<file path="src/rtl/obstacle_pkg.sv">
`default_nettype none
// ============================================================================
// Module   : obstacle_pkg
// Brief    : Shared widths, spawn FSM state encoding and obstacle type codes
//            for the scrolling obstacle field.
// Revision : 1.0 - initial release
// ============================================================================
package obstacle_pkg;

    localparam int unsigned c_POS_W  = 9;
    localparam int unsigned c_TYPE_W = 3;

    typedef enum logic [1:0] {
        c_ST_IDLE  = 2'd0,
        c_ST_GAP   = 2'd1,
        c_ST_ARMED = 2'd2
    } spawn_state_t;

    localparam logic [c_TYPE_W-1:0] c_TYPE_CACTUS_SMALL = 3'd0;
    localparam logic [c_TYPE_W-1:0] c_TYPE_CACTUS_LARGE = 3'd1;
    localparam logic [c_TYPE_W-1:0] c_TYPE_CACTUS_GROUP = 3'd2;
    localparam logic [c_TYPE_W-1:0] c_TYPE_BIRD_LOW     = 3'd3;
    localparam logic [c_TYPE_W-1:0] c_TYPE_BIRD_HIGH    = 3'd4;

endpackage
`default_nettype wire

</file>
<file path="src/rtl/obstacle_slot.sv">
`default_nettype none
// ============================================================================
// Module   : obstacle_slot
// Brief    : One obstacle slot: valid/pos/type registers, scroll and expiry.
// Revision : 1.0 - initial release
// ============================================================================
module obstacle_slot
    import obstacle_pkg::*;
#(
    parameter int unsigned POS_W   = c_POS_W,
    parameter int unsigned TYPE_W  = c_TYPE_W,
    parameter int unsigned SPAWN_X = 319
) (
    input  logic              clk,
    input  logic              rst,
    input  logic              i_step,
    input  logic [3:0]        i_speed,
    input  logic              i_load,
    input  logic [TYPE_W-1:0] i_load_type,
    output logic              o_valid,
    output logic [POS_W-1:0]  o_pos,
    output logic [TYPE_W-1:0] o_type
);

    localparam logic [POS_W-1:0] c_SPAWN_X = POS_W'(SPAWN_X);

    logic              r_valid;
    logic [POS_W-1:0]  r_pos;
    logic [TYPE_W-1:0] r_type;
    logic [POS_W-1:0]  w_speed_ext;

    assign w_speed_ext = POS_W'(i_speed);

    always_ff @(posedge clk or posedge rst) begin
        if (rst) begin
            r_valid <= 1'b0;
            r_pos   <= '0;
            r_type  <= TYPE_W'(c_TYPE_CACTUS_SMALL);
        end else if (i_step) begin
            if (i_load) begin
                r_valid <= 1'b1;
                r_pos   <= c_SPAWN_X;
                r_type  <= i_load_type;
            end else if (r_valid) begin
                // Saturate at the left edge instead of wrapping to a large x
                if (r_pos >= w_speed_ext) begin
                    r_pos <= r_pos - w_speed_ext;
                end else begin
                    r_valid <= 1'b0;
                    r_pos   <= '0;
                end
            end
        end
    end

    assign o_valid = r_valid;
    assign o_pos   = r_pos;
    assign o_type  = r_type;

endmodule
`default_nettype wire

</file>
<file path="src/rtl/obstacle_field.sv">
`default_nettype none
// ============================================================================
// Module   : obstacle_field
// Brief    : Scrolling obstacle slots with a gap/arm spawn FSM and read port.
// Revision : 1.0 - initial release
// ============================================================================
module obstacle_field
    import obstacle_pkg::*;
#(
    parameter int unsigned NUM_SLOTS = 4,
    parameter int unsigned POS_W     = c_POS_W,
    parameter int unsigned TYPE_W    = c_TYPE_W,
    parameter int unsigned SPAWN_X   = 319,
    parameter int unsigned GEN_LINE  = 250,
    parameter int unsigned MIN_GAP   = 8
) (
    input  logic                         clk,
    input  logic                         rst,
    input  logic                         tick,
    input  logic                         run,
    input  logic [3:0]                   speed,
    input  logic [7:0]                   rng,
    input  logic [$clog2(NUM_SLOTS)-1:0] rd_sel,
    output logic [POS_W-1:0]             rd_pos,
    output logic [TYPE_W-1:0]            rd_type,
    output logic                         rd_valid,
    output logic [$clog2(NUM_SLOTS):0]   active_cnt,
    output logic                         spawn_pulse
);

    localparam int unsigned        c_SEL_W    = $clog2(NUM_SLOTS);
    localparam int unsigned        c_CNT_W    = c_SEL_W + 1;
    localparam int unsigned        c_GAP_W    = 9;
    localparam logic [c_GAP_W-1:0] c_MIN_GAP  = c_GAP_W'(MIN_GAP);
    localparam logic [POS_W-1:0]   c_GEN_LINE = POS_W'(GEN_LINE);

    logic                 w_step;
    logic [NUM_SLOTS-1:0] w_valid;
    logic [NUM_SLOTS-1:0] w_load;
    logic [POS_W-1:0]     w_pos  [NUM_SLOTS];
    logic [TYPE_W-1:0]    w_type [NUM_SLOTS];
    logic [TYPE_W-1:0]    w_spawn_type;
    logic [POS_W-1:0]     w_speed_ext;
    logic [POS_W-1:0]     w_new_pos;
    logic [POS_W-1:0]     w_new_post;
    logic                 w_new_valid;
    logic                 w_gap_ok;
    logic                 w_free_any;
    logic [c_SEL_W-1:0]   w_free_idx;
    logic [c_CNT_W-1:0]   w_cnt;
    logic                 w_spawn;
    logic [c_GAP_W-1:0]   w_gap_dec;
    logic [c_GAP_W-1:0]   w_gap_nxt;
    logic [c_SEL_W-1:0]   w_newest_nxt;
    spawn_state_t         w_state_nxt;

    spawn_state_t         r_state;
    logic [c_GAP_W-1:0]   r_gap_cnt;
    logic [c_SEL_W-1:0]   r_newest;
    logic [c_CNT_W-1:0]   r_active_cnt;
    logic                 r_spawn_pulse;

    assign w_step       = tick & run;
    assign w_spawn_type = rng[TYPE_W:1];
    assign w_speed_ext  = POS_W'(speed);

    for (genvar gi = 0; gi < NUM_SLOTS; gi++) begin : g_slot
        assign w_load[gi] = w_spawn && (w_free_idx == c_SEL_W'(gi));

        obstacle_slot #(
            .POS_W   (POS_W),
            .TYPE_W  (TYPE_W),
            .SPAWN_X (SPAWN_X)
        ) u_slot (
            .clk         (clk),
            .rst         (rst),
            .i_step      (w_step),
            .i_speed     (speed),
            .i_load      (w_load[gi]),
            .i_load_type (w_spawn_type),
            .o_valid     (w_valid[gi]),
            .o_pos       (w_pos[gi]),
            .o_type      (w_type[gi])
        );
    end

    // Free slots are judged on pre-step valid bits, so a slot expiring this step waits
    always_comb begin
        w_free_any = 1'b0;
        w_free_idx = '0;
        w_cnt      = '0;
        for (int i = NUM_SLOTS - 1; i >= 0; i--) begin
            if (!w_valid[i]) begin
                w_free_any = 1'b1;
                w_free_idx = c_SEL_W'(i);
            end
            w_cnt = w_cnt + c_CNT_W'(w_valid[i]);
        end
    end

    assign w_new_valid = w_valid[r_newest];
    assign w_new_pos   = w_pos[r_newest];
    assign w_new_post  = (w_new_pos >= w_speed_ext) ? (w_new_pos - w_speed_ext) : '0;
    assign w_gap_ok    = !w_new_valid || (w_new_post < c_GEN_LINE);
    assign w_gap_dec   = r_gap_cnt - 1'b1;

    always_comb begin
        w_state_nxt  = r_state;
        w_gap_nxt    = r_gap_cnt;
        w_newest_nxt = r_newest;
        w_spawn      = 1'b0;
        if (run) begin
            case (r_state)
                c_ST_GAP: begin
                    if (w_step) begin
                        w_gap_nxt = w_gap_dec;
                        if (w_gap_dec == '0) begin
                            w_state_nxt = c_ST_ARMED;
                        end
                    end
                end
                c_ST_ARMED: begin
                    if (!w_free_any) begin
                        w_state_nxt = c_ST_IDLE;
                    end else if (w_step && w_gap_ok && rng[0]) begin
                        w_spawn      = 1'b1;
                        w_newest_nxt = w_free_idx;
                        w_gap_nxt    = c_MIN_GAP + c_GAP_W'(rng[7:4]);
                        w_state_nxt  = c_ST_GAP;
                    end
                end
                c_ST_IDLE: begin
                    if (w_free_any) begin
                        w_state_nxt = c_ST_ARMED;
                    end
                end
                default: begin
                    w_state_nxt = c_ST_GAP;
                    w_gap_nxt   = c_MIN_GAP;
                end
            endcase
        end
    end

    always_ff @(posedge clk or posedge rst) begin
        if (rst) begin
            r_state       <= c_ST_GAP;
            r_gap_cnt     <= c_MIN_GAP;
            r_newest      <= '0;
            r_active_cnt  <= '0;
            r_spawn_pulse <= 1'b0;
        end else begin
            r_state       <= w_state_nxt;
            r_gap_cnt     <= w_gap_nxt;
            r_newest      <= w_newest_nxt;
            r_active_cnt  <= w_cnt;
            r_spawn_pulse <= w_spawn;
        end
    end

    // Guard keeps non-power-of-two slot counts from reading past the array
    always_comb begin
        rd_valid = 1'b0;
        rd_pos   = '0;
        rd_type  = '0;
        if (32'(rd_sel) < NUM_SLOTS) begin
            rd_valid = w_valid[rd_sel];
            rd_pos   = w_pos[rd_sel];
            rd_type  = w_type[rd_sel];
        end
    end

    assign active_cnt  = r_active_cnt;
    assign spawn_pulse = r_spawn_pulse;

endmodule
`default_nettype wire

</file>
<file path="config.mk">
export PLATFORM = ihp-sg13g2
export DESIGN_NAME = obstacle_field
export DESIGN_NICKNAME = d
export VERILOG_FILES = /design/src/rtl/obstacle_pkg.sv /design/src/rtl/obstacle_slot.sv /design/src/rtl/obstacle_field.sv
export SDC_FILE = /design/constraint.sdc
export NUM_CORES = 1
export LEC_CHECK = 0
export BUFFER_PORTS_ARGS = -buffer_cell sg13g2_buf_1
export CORE_UTILIZATION = 40
export CTS_BUF_LIST = sg13g2_buf_2 sg13g2_buf_4 sg13g2_buf_8
export DETAILED_ROUTE_END_ITERATION = 8
export GPL_ROUTABILITY_DRIVEN = 0
export MAX_ROUTING_LAYER = Metal4
export SYNTH_ARGS = -nofsm -noshare
export SYNTH_HDL_FRONTEND = slang
export SYNTH_SLANG_ARGS = --single-unit
</file>
<file path="constraint.sdc">
create_clock -name clk -period 2.15 [get_ports clk]
set_input_delay 0.215 -clock clk [delete_from_list [all_inputs] [get_ports clk]]
set_output_delay 0.215 -clock clk [all_outputs]
set_load 0.005 [all_outputs]
</file>
==> reports/metrics.csv, run 1 <==
metric,value,unit
RR Startpoint,r_newest[0],
Setup Skew,0.00681,ns
Clock Tree Buf Depth,2,
Initial Util,40.8,%
Final Hold Vio Count,0,
All-Layer GR Usage,10.3,%
Tapcells,0,
iteration count of the initial detailed-routing pass,4,
Initial DRC Count,310,
P_sw,0.00173,W
final layout net count,610,
count of different cell masters after synthesis,30,
fill count,1280,
routed length on Metal4,763,µm
Sw Share,30.7,%
crit path launch type,flop,
vias in the first global route,4176,
CTS Buf Count,17,
crit path time final,1.99,ns
Layout area overhead,7.99,%
Site Rows,38,
Setup Viol. Count Final,0,
CTS Hold Bufs,0,
gr ovfl total,0,
status,"complete, but fails checks",
"Seq/Total Area, Yosys",39.8,%
failing checks,fanout limit,
Crit Path Class,reg -> reg,
Max-Cap Viols,0,
hold depth,2,
pwr dens,614,nW/µm²
synthesized instance count,530,
largest net degree at the start of global routing,17,
Routed WL,17600,µm
post-DP HPWL,13800,µm
fin crit share,92.7,%
clk sinks,69,
most frequent cells in the layout,"buf_1 (80), dfrbpq_1 (68), o21ai_1 (60)",
hold wc startpoint,rng[2],
peak supply drop,5.92,mV
Ys Warns,1,
I/O pin total,35,
CP Max Fanout,7,
Final ANT Viol Nets,0,
"most common cell after layout, fill and taps aside",buf_1,
Seq pwr share,50.3,%
Slew @ Worst Pin,0.469,ns
FF-to-FF End,g_slot[0].u_slot.o_type[2],
R2R setup slack,0.16,ns
Yosys reg bits,69,
Metal3 routed WL,7700,µm
area post-placement,8670,µm²
floorplan core area,20800,µm²
CP arrival,2.10,ns
layout cell share with drive strength beyond 1,3.99,%
largest cells by area after synthesis,"dfrbpq_1 (40%), mux4_1 (9.9%), o21ai_1 (6.4%), mux2_1 (3.6%), nand2_1 (3.4%)",
Fmax,0.502,GHz
count of input and output buffers,34,
H-tree Lvls,4,
FF-to-FF path depth,8,
first-pass GRT wire length,28100,µm
Final Slew Violations,0,
Final Instance Area,9170,µm²
Clock Pin Slew Worst Setup and Hold Paths,0.03,ns
# DRC,0,
setup repair after global routing missed its margin,false,
drt via density,7.01,
pins over their fanout limit,1,
DIE AREA,32600,µm²
final core utilization,44.0,%
CTS root buf,buf_8,
"area leader, netlist",dfrbpq_1,
total nets after synthesis,548,
post-synth top area share,39.8,%
Die Y,181,µm
Clock power frac,17.2,%
worst hold endpoint,g_slot[2].u_slot.o_type[1],
antenna violations before repair,0,
"Avg Cell Area, Syn",16.0,µm²
P_int,0.00390,W
routed len/inst,29.3,µm
area of the mapped netlist,8490,µm²
crit end category,flop,
via count,4214,
"Clk Latency, worst-skew pair",0.23,ns
setup TNS,0,ns
CTS tree,done,
Comb pwr share,32.5,%
# diodes,0,
"Req. time, crit path",2.26,ns
Hold Path Class,in -> reg,
Die W,181,µm
wl on Metal2,9170,µm
Worst slew margin,81.3,%
leak pwr,768,nW
through the flow:
stage	total power (W)	instances	hold slack, ns	setup slack, ns
after CTS	0.00561	598	0.219	0.0967
after floorplan	0.00418	530	0.278	0.450
final	0.00563	601	0.229	0.157
after detailed placement	0.00463	570	0.307	0.110
after global placement	0.00457	570	0.305	0.157
after global routing	0.00595	601	0.214	0.0300
sequential cells by signal (all words and copies together) (netlist names):
| signal | flops |
|---|---|
| g_slot.u_slot.o_type | 12 |
| r_gap_cnt | 9 |
| g_slot.u_slot.o_valid | 4 |
| spawn_pulse | 1 |
| g_slot.u_slot.o_pos | 36 |
| r_state | 2 |
| r_newest | 2 |
| active_cnt | 3 |
routing by layer:
metal	share of wire, %	vias up	track usage [%]
Metal3	44	130	11.3
Metal5	0	-	-
Metal2	52	1992	19.2
Metal4	4.3	0	0.0957
Metal1	-	2092	-
what timing repair did:
item	CTS	global route
gates resized for setup	0	3
endpoints found under the hold margin	0	0
setup buffers	0	3
endpoints found under the setup margin	0	27
critical path, stage by stage, from the launching register on:
cell and delay [ns]:
dfrbpq_1 0.33, mux4_1 0.34, a221oi_1 0.20, o21ai_1 0.09, a221oi_1 0.24, o21ai_1 0.18
buf_1 0.11, nand2b_2 0.20, mux2_1 0.18
cell usage after synthesis:
| cell type | n |
|---|---|
| nor4_1 | 11 |
| a21o_1 | 21 |
| nor3_1 | 20 |
| a22oi_1 | 13 |
| and2_1 | 9 |
| nand2b_1 | 21 |
| or4_1 | 3 |
| xnor2_1 | 12 |
| buf_8 | 2 |
| nor2_1 | 31 |
| mux4_1 | 22 |
| or3_1 | 9 |
| xor2_1 | 5 |
| nand4_1 | 6 |
| o21ai_1 | 60 |
| dfrbpq_1 | 69 |
| nor2b_1 | 15 |
| nand3_1 | 20 |
| or2_1 | 4 |
| buf_16 | 1 |
| inv_1 | 35 |
| mux2_1 | 17 |
| nand3b_1 | 6 |
| a221oi_1 | 9 |
| buf_2 | 5 |
| and3_1 | 2 |
| nand2_1 | 40 |
| a21oi_1 | 28 |
| buf_4 | 5 |
| buf_1 | 29 |
power by group through the flow:
stage	registers (W)	clock network [W]	logic [W]
after floorplan	0.00263	0	0.00155
after global placement	0.00283	0	0.00175
after detailed placement	0.00284	0	0.00179
after CTS	0.00282	0.000987	0.00180
after global routing	0.00289	0.00104	0.00202
final	0.00283	0.000970	0.00183
how the worst max path moves through the flow:
stage               cells past startpoint                    endpoint  slack (ns)        start
floorplan                              13  g_slot[1].u_slot.o_type[0]        0.45  r_newest[1]
global placement                        8  g_slot[0].u_slot.o_type[2]        0.16  r_newest[1]
detailed placement                      8  g_slot[0].u_slot.o_type[2]        0.11  r_newest[1]
CTS                                     8  g_slot[0].u_slot.o_type[2]         0.1  r_newest[1]
global route                            8   g_slot[1].u_slot.o_pos[4]        0.03  r_newest[0]
finish                                  8  g_slot[0].u_slot.o_type[2]        0.16  r_newest[0]
logic make-up (layout without fill, tap and decap cells):
family,count (synthesis),after routing,synth area share (%)
DFF,69,69,39.8
muxes,39,39,13.5
xor gates and xnor gates,17,17,2.91
buffers and inverters,77,148,7.20
and+or+nand+nor,197,197,20.8
AOI/OAI and AO/OA,131,131,15.7
layout make-up:
type / count / area (µm²) / share of cell area (%)
repair buffers: 85 / 631 / 6.89
clock inverters: 11 / 59.9 / 0.653
flip-flops and latches: 69 / 3380 / 36.9
multi-input cells: 384 / 4500 / 49.1
inverters: 35 / 191 / 2.08
clock buffers: 17 / 401 / 4.37
Note: power is estimated with default switching activity, not from simulation.
==> run 2: changes to the inputs <==
--- a/config.mk
+++ b/config.mk
@@ -5,6 +5,7 @@
 export SDC_FILE = /design/constraint.sdc
 export NUM_CORES = 1
 export LEC_CHECK = 0
+export ABC_AREA = 1
 export BUFFER_PORTS_ARGS = -buffer_cell sg13g2_buf_1
 export CORE_UTILIZATION = 40
 export CTS_BUF_LIST = sg13g2_buf_2 sg13g2_buf_4 sg13g2_buf_8
==> run 2 against run 1 <==
The flow still finishes with violations (fanout limit). Core utilization down 0.95 points. Critical endpoint is now g_slot[0].u_slot.o_pos[4]. Design area up 3.7%. Synthesized cell count up 29%. Sequential share of layout area is 1.3 points lower. Fmax is 2.5% higher. Largest power group unchanged. Non-clock buffer count is 5 lower. Register-to-register slack better by 0.05 ns. Via count increased by 9.3%.
==> reports/metrics.csv, run 2 <==
metric,value,unit
Die Y,185,µm
first-pass GRT wire length,29000,µm
total nets after synthesis,701,
status,"complete, but fails checks",
vias in the first global route,4532,
"Seq/Total Area, Yosys",37.3,%
I/O pin total,35,
"count leader, synth",nand2_1,
count of input and output buffers,34,
synthesized instance count,683,
leak pwr,820,nW
routed len/inst,23.8,µm
Max-Cap Viols,0,
wl on Metal2,9580,µm
final layout net count,768,
RR Startpoint,r_newest[0],
post-cts gate resize count,0,
"Clk Latency, worst-skew pair",0.24,ns
"Avg Cell Area, Syn",13.3,µm²
Site Rows,39,
H-tree Lvls,4,
setup TNS,0,ns
Largest register FFs,36,
Yosys reg bits,69,
crit path time final,1.94,ns
routed length on Metal4,696,µm
layout cell share with drive strength beyond 1,12.0,%
Initial Util,41.0,%
Final WS setup,0.205,ns
Setup Skew,0.0163,ns
via count,4605,
crit path launch type,flop,
Initial DRC Count,267,
Crit. Startpoint,r_newest[0],
count of different cell masters after synthesis,32,
largest net degree at the start of global routing,17,
setup repair after global routing missed its margin,false,
"Req. time, crit path",2.25,ns
Slew @ Worst Pin,0.304,ns
Ys Warns,1,
CTS tree,done,
Crit Path Class,reg -> reg,
iteration count of the initial detailed-routing pass,5,
drt via density,6.07,
Die W,185,µm
Top Metal Used,Metal4,
storage element area,3380,µm²
DIE AREA,34400,µm²
Clock Pin Slew Worst Setup and Hold Paths,0.03,ns
post-synth top area share,37.3,%
hold slack,0.216,ns
pins over their fanout limit,1,
area of the mapped netlist,9060,µm²
Fmax,0.514,GHz
"most common cell after layout, fill and taps aside",nand2_1,
largest cells by area after synthesis,"dfrbpq_1 (37%), nand2_1 (13%), a21oi_1 (5.3%), nand2_2 (4.7%), o21ai_1 (4.6%)",
clk sinks,69,
dpl ws,0.203,ns
CTS Hold Bufs,0,
gr ovfl total,0,
most frequent cells in the layout,"nand2_1 (162), buf_1 (79), inv_1 (75)",
CTS root buf,buf_8,
Layout area overhead,5.01,%
fin crit share,90.4,%
multi-input logic area,4680,µm²
"area leader, netlist",dfrbpq_1,
peak supply drop,5.18,mV
Hold Path Class,in -> reg,
# diodes,0,
final core utilization,43.1,%
fill count,1405,
postcts setup bufs,0,
Metal3 routed WL,7770,µm
antenna violations before repair,0,
CP Max Fanout,8,
Worst slew margin,87.9,%
Final Hold Vio Count,0,
dominant synthesized flop cell,dfrbpq_1,
Final Slew Violations,0,
Clock Tree Buf Depth,2,
floorplan core area,22100,µm²
Post-synth top cells,"nand2_1 (162), dfrbpq_1 (69), inv_1 (64)",
hold wc startpoint,rng[6],
failing checks,fanout limit,
Routed WL,18000,µm
pwr dens,571,nW/µm²
Setup Viol. Count Final,0,
Tapcells,0,
crit end category,flop,
All-Layer GR Usage,10.2,%
CTS Buf Count,17,
# DRC,0,
Final ANT Viol Nets,0,
CP arrival,2.04,ns
post-DP HPWL,14600,µm
## run 2: cell types whose count changed in the layout (fill, tap and decap cells not counted), sizes merged, moves of 10 or more
cell	before	now
a21oi	28	64
nor2	31	61
a21o	21	2
mux2	17	0
inv	46	81
nor2b	15	5
nand2b	21	7
nor4	11	0
mux4	22	0
o21ai	60	46
nand2	40	201
nand3	20	38
## run 2: per-layer routing
layer / GRT usage (%) / up-vias
Metal1: - / 2402
Metal2: 18.6 / 2071
Metal3: 11.6 / 132
Metal4: 0 / 0
Metal5: - / -
## run 2: cells by family (layout without fill, tap and decap cells)
family	count (synthesis)	count (layout)	share of synthesized area [%]
xor gates and xnor gates	30	30	4.81
AOI/OAI and AO/OA	134	134	14.6
buffers and inverters	102	178	11.0
and+or+nand+nor	348	348	32.3
DFF	69	69	37.3
## run 2: stage by stage
step,cell area [µm²],total power [W],cells
2_1_floorplan,9060,0.00419,683
3_3_place_gp,9050,0.00442,731
3_5_place_dp,9050,0.00448,731
4_1_cts,9510,0.00545,759
5_1_grt,9510,0.00579,759
6_report,9510,0.00543,759
## run 2: worst paths after layout
kind                       slack [ns]  cells after the start                         end
setup reg to reg                 0.21                     14   g_slot[0].u_slot.o_pos[4]
max in group asynchronous        1.27                      4   g_slot[1].u_slot.o_pos[1]
hold reg to reg                  0.29                      2                r_gap_cnt[8]
hold / removal                   0.22                      3                r_gap_cnt[2]
min in group asynchronous        0.34                      2  g_slot[1].u_slot.o_type[2]
setup / recovery                 0.21                     14   g_slot[0].u_slot.o_pos[4]
## run 2: power breakdown
part | switching [W] | internal [W]
logic | 0.00111 | 0.000742
registers | 0.000323 | 0.00229
clock network | 0.000374 | 0.000590
## run 2: worst max-delay path, cell delays in order, from the launching register on
cell and delay [ns]:
dfrbpq_1 0.29, buf_1 0.23, nand2b_1 0.09, nand2_1 0.05, nand3_1 0.11, nand2_1 0.07
nand3_1 0.08, nand2_1 0.06, nand2_2 0.07, a21oi_2 0.16, nand2_2 0.09, a21oi_2 0.16
buf_1 0.23, nand2_2 0.08, o21ai_1 0.05
## run 2: final cells by class
| cell class | count | share of cell area (%) |
|---|---|---|
| sequential | 69 | 35.5 |
| timing repair buffer | 80 | 6.12 |
| inverter | 70 | 4.27 |
| clock buffer | 17 | 4.22 |
| multi-input combinational | 512 | 49.2 |
| clock inverter | 11 | 0.630 |
==> run 3: changes to the inputs <==
--- a/config.mk
+++ b/config.mk
@@ -5,8 +5,8 @@
 export SDC_FILE = /design/constraint.sdc
 export NUM_CORES = 1
 export LEC_CHECK = 0
-export ABC_AREA = 1
 export BUFFER_PORTS_ARGS = -buffer_cell sg13g2_buf_1
+export CORE_MARGIN = 18
 export CORE_UTILIZATION = 40
 export CTS_BUF_LIST = sg13g2_buf_2 sg13g2_buf_4 sg13g2_buf_8
 export DETAILED_ROUTE_END_ITERATION = 8
==> run 3 against run 2 <==
Clock power hardly changed. The run still ends with fanout limit unresolved. Largest cell class unchanged. Clock skew is 0.0097 ns lower. Setup slack worse by 0.10 ns. Sequential power is 7.7% higher. Critical path depth is 5 lower. Design area is 3.7% lower. Sequential cell count stayed put. Die area is 4.1% lower. Worst hold slack better by 0.0064 ns. Core utilization is 0.74 points higher.
==> reports/metrics.csv, run 3 (same netlist as run 1, synthesis figures left out) <==
metric,value,unit
# DRC,0,
Worst slew margin,80.0,%
antenna violations before repair,0,
Setup crit end,g_slot[0].u_slot.o_type[1],
crit end category,flop,
Final ANT Viol Nets,0,
setup repair after global routing missed its margin,false,
crit path launch type,flop,
Final Slew Violations,0,
cell family with most CP delay,compound AO/OA/AOI/OAI gates,
DP Cell Count,570,
Metal3 routed WL,7720,µm
I/O pin total,35,
critical path's largest stage delay,0.29,ns
failing checks,fanout limit,
"most common cell after layout, fill and taps aside",buf_1,
Die W,182,µm
CP Max Fanout,7,
via count,4189,
crit path time final,2.05,ns
Largest register FFs,36,
fill count,1285,
FF-to-FF End,g_slot[0].u_slot.o_type[1],
Crit. Startpoint,r_newest[1],
final layout net count,609,
"Clk Latency, worst-skew pair",0.23,ns
Fmax,0.488,GHz
floorplan core area,20900,µm²
wl on Metal2,9110,µm
Crit Path Class,reg -> reg,
"Req. time, crit path",2.26,ns
status,"complete, but fails checks",
clk sinks,69,
Setup Skew,0.00667,ns
All-Layer GR Usage,10.2,%
Max-Cap Viols,0,
Routed WL,17600,µm
Clock Tree Buf Depth,2,
largest net degree at the start of global routing,17,
Layout area overhead,7.84,%
layout cell share with drive strength beyond 1,4.33,%
leak pwr,777,nW
PnR Total Power,0.00561,W
# diodes,0,
iteration count of the initial detailed-routing pass,4,
CTS tree,done,
Crit. path cell count,9,
first-pass GRT wire length,27600,µm
CP max stage cell,dfrbpq_1,
fin crit share,95.2,%
routed len/inst,29.4,µm
vias in the first global route,4135,
Tapcells,0,
most frequent cells in the layout,"buf_1 (75), dfrbpq_1 (69), o21ai_1 (60)",
post-DP HPWL,14000,µm
Post-Layout Cell Count,600,
worst-path cell chain,"buf_2, mux4_1, a221oi_1, o21ai_1, a221oi_1, o21ai_1, buf_2, nand2b_1, mux2_1",
count of input and output buffers,34,
Site Rows,38,
gr ovfl total,0,
Initial Util,40.6,%
RR Startpoint,r_newest[1],
Setup Viol. Count Final,0,
Initial DRC Count,230,
worst path bufs/invs,2,
routed length on Metal4,818,µm
pins over their fanout limit,1,
Final Hold Vio Count,0,
pwr dens,612,nW/µm²
peak supply drop,4.69,mV
CP arrival,2.16,ns
CTS root buf,buf_8,
Hold Path Class,in -> reg,
DIE AREA,33000,µm²
drt via density,6.98,
H-tree Lvls,4,
post-cts gate resize count,0,
FF-to-FF path depth,9,
Clock Pin Slew Worst Setup and Hold Paths,0.03,ns
CTS Buf Count,17,
Die Y,182,µm
R2R setup slack,0.10,ns
Top Metal Used,Metal4,
Slew @ Worst Pin,0.502,ns
setup TNS,0,ns
==> run 3: cell count changes in the layout (fill, tap and decap cells not counted), moves of 17 or more <==
cell     delta
nand2_1   -122
nand2_2    -39
inv_1      -29
a21oi_1    -25
mux4_1     +22
a21o_1     +19
nor2_1     -19
nand3_1    -18
mux2_1     +17
==> run 3: report_power, final <==
group / internal (W) / total, W / switching, W
Combinational: 0.000887 / 0.00183 / 0.000947
Sequential: 0.00242 / 0.00281 / 0.000390
Clock: 0.000590 / 0.000965 / 0.000375
==> run 3: layout make-up <==
class	count	area (µm²)	area share, %
multi-input combinational	384	4500	49.1
clock buffer	17	401	4.38
clock inverter	11	59.9	0.654
inverter	35	191	2.08
sequential	69	3380	36.9
timing repair buffer	84	626	6.84
==> run 3: repair_timing <==
| item | CTS | global route |
|---|---|---|
| hold buffers | 0 | 0 |
| setup buffers | 0 | 2 |
| endpoints found under the setup margin | 0 | 12 |
==> run 3: worst register-to-register path, stage by stage, from the launching register on <==
cell      delay (ns)
dfrbpq_1        0.29
buf_2           0.22
mux4_1          0.22
a221oi_1        0.16
o21ai_1         0.07
a221oi_1        0.25
o21ai_1         0.12
buf_2           0.11
nand2b_1        0.27
mux2_1          0.21
==> run 3: worst min path at each step <==
stage	startpoint	endpoint	slack, ns	cells past startpoint
after global placement	r_gap_cnt[4]	r_gap_cnt[4]	0.30	2
after global routing	rng[3]	g_slot[1].u_slot.o_type[2]	0.22	2
after detailed placement	g_slot[0].u_slot.o_type[0]	g_slot[0].u_slot.o_type[0]	0.31	1
after CTS	rng[1]	g_slot[3].u_slot.o_type[0]	0.21	2
final	rng[1]	g_slot[3].u_slot.o_type[0]	0.22	2
after floorplan	r_gap_cnt[4]	r_gap_cnt[4]	0.28	2
==> run 3: stage by stage <==
stage | util, % | setup WS, ns | cell area (µm²) | hold slack (ns)
final | 43.8 | 0.103 | 9160 | 0.222
after floorplan | - | 0.450 | 8490 | 0.278
after CTS | 43.7 | 0.0835 | 9140 | 0.211
after detailed placement | 41.5 | 0.0912 | 8680 | 0.309
after global routing | 43.8 | 0.00943 | 9160 | 0.217
after global placement | 41.5 | 0.237 | 8680 | 0.296
==> run 3: routing by layer <==
layer	vias up	track usage, %
Metal1	2096	-
Metal2	1968	19.0
Metal3	125	11.2
Metal4	0	0
Metal5	-	-
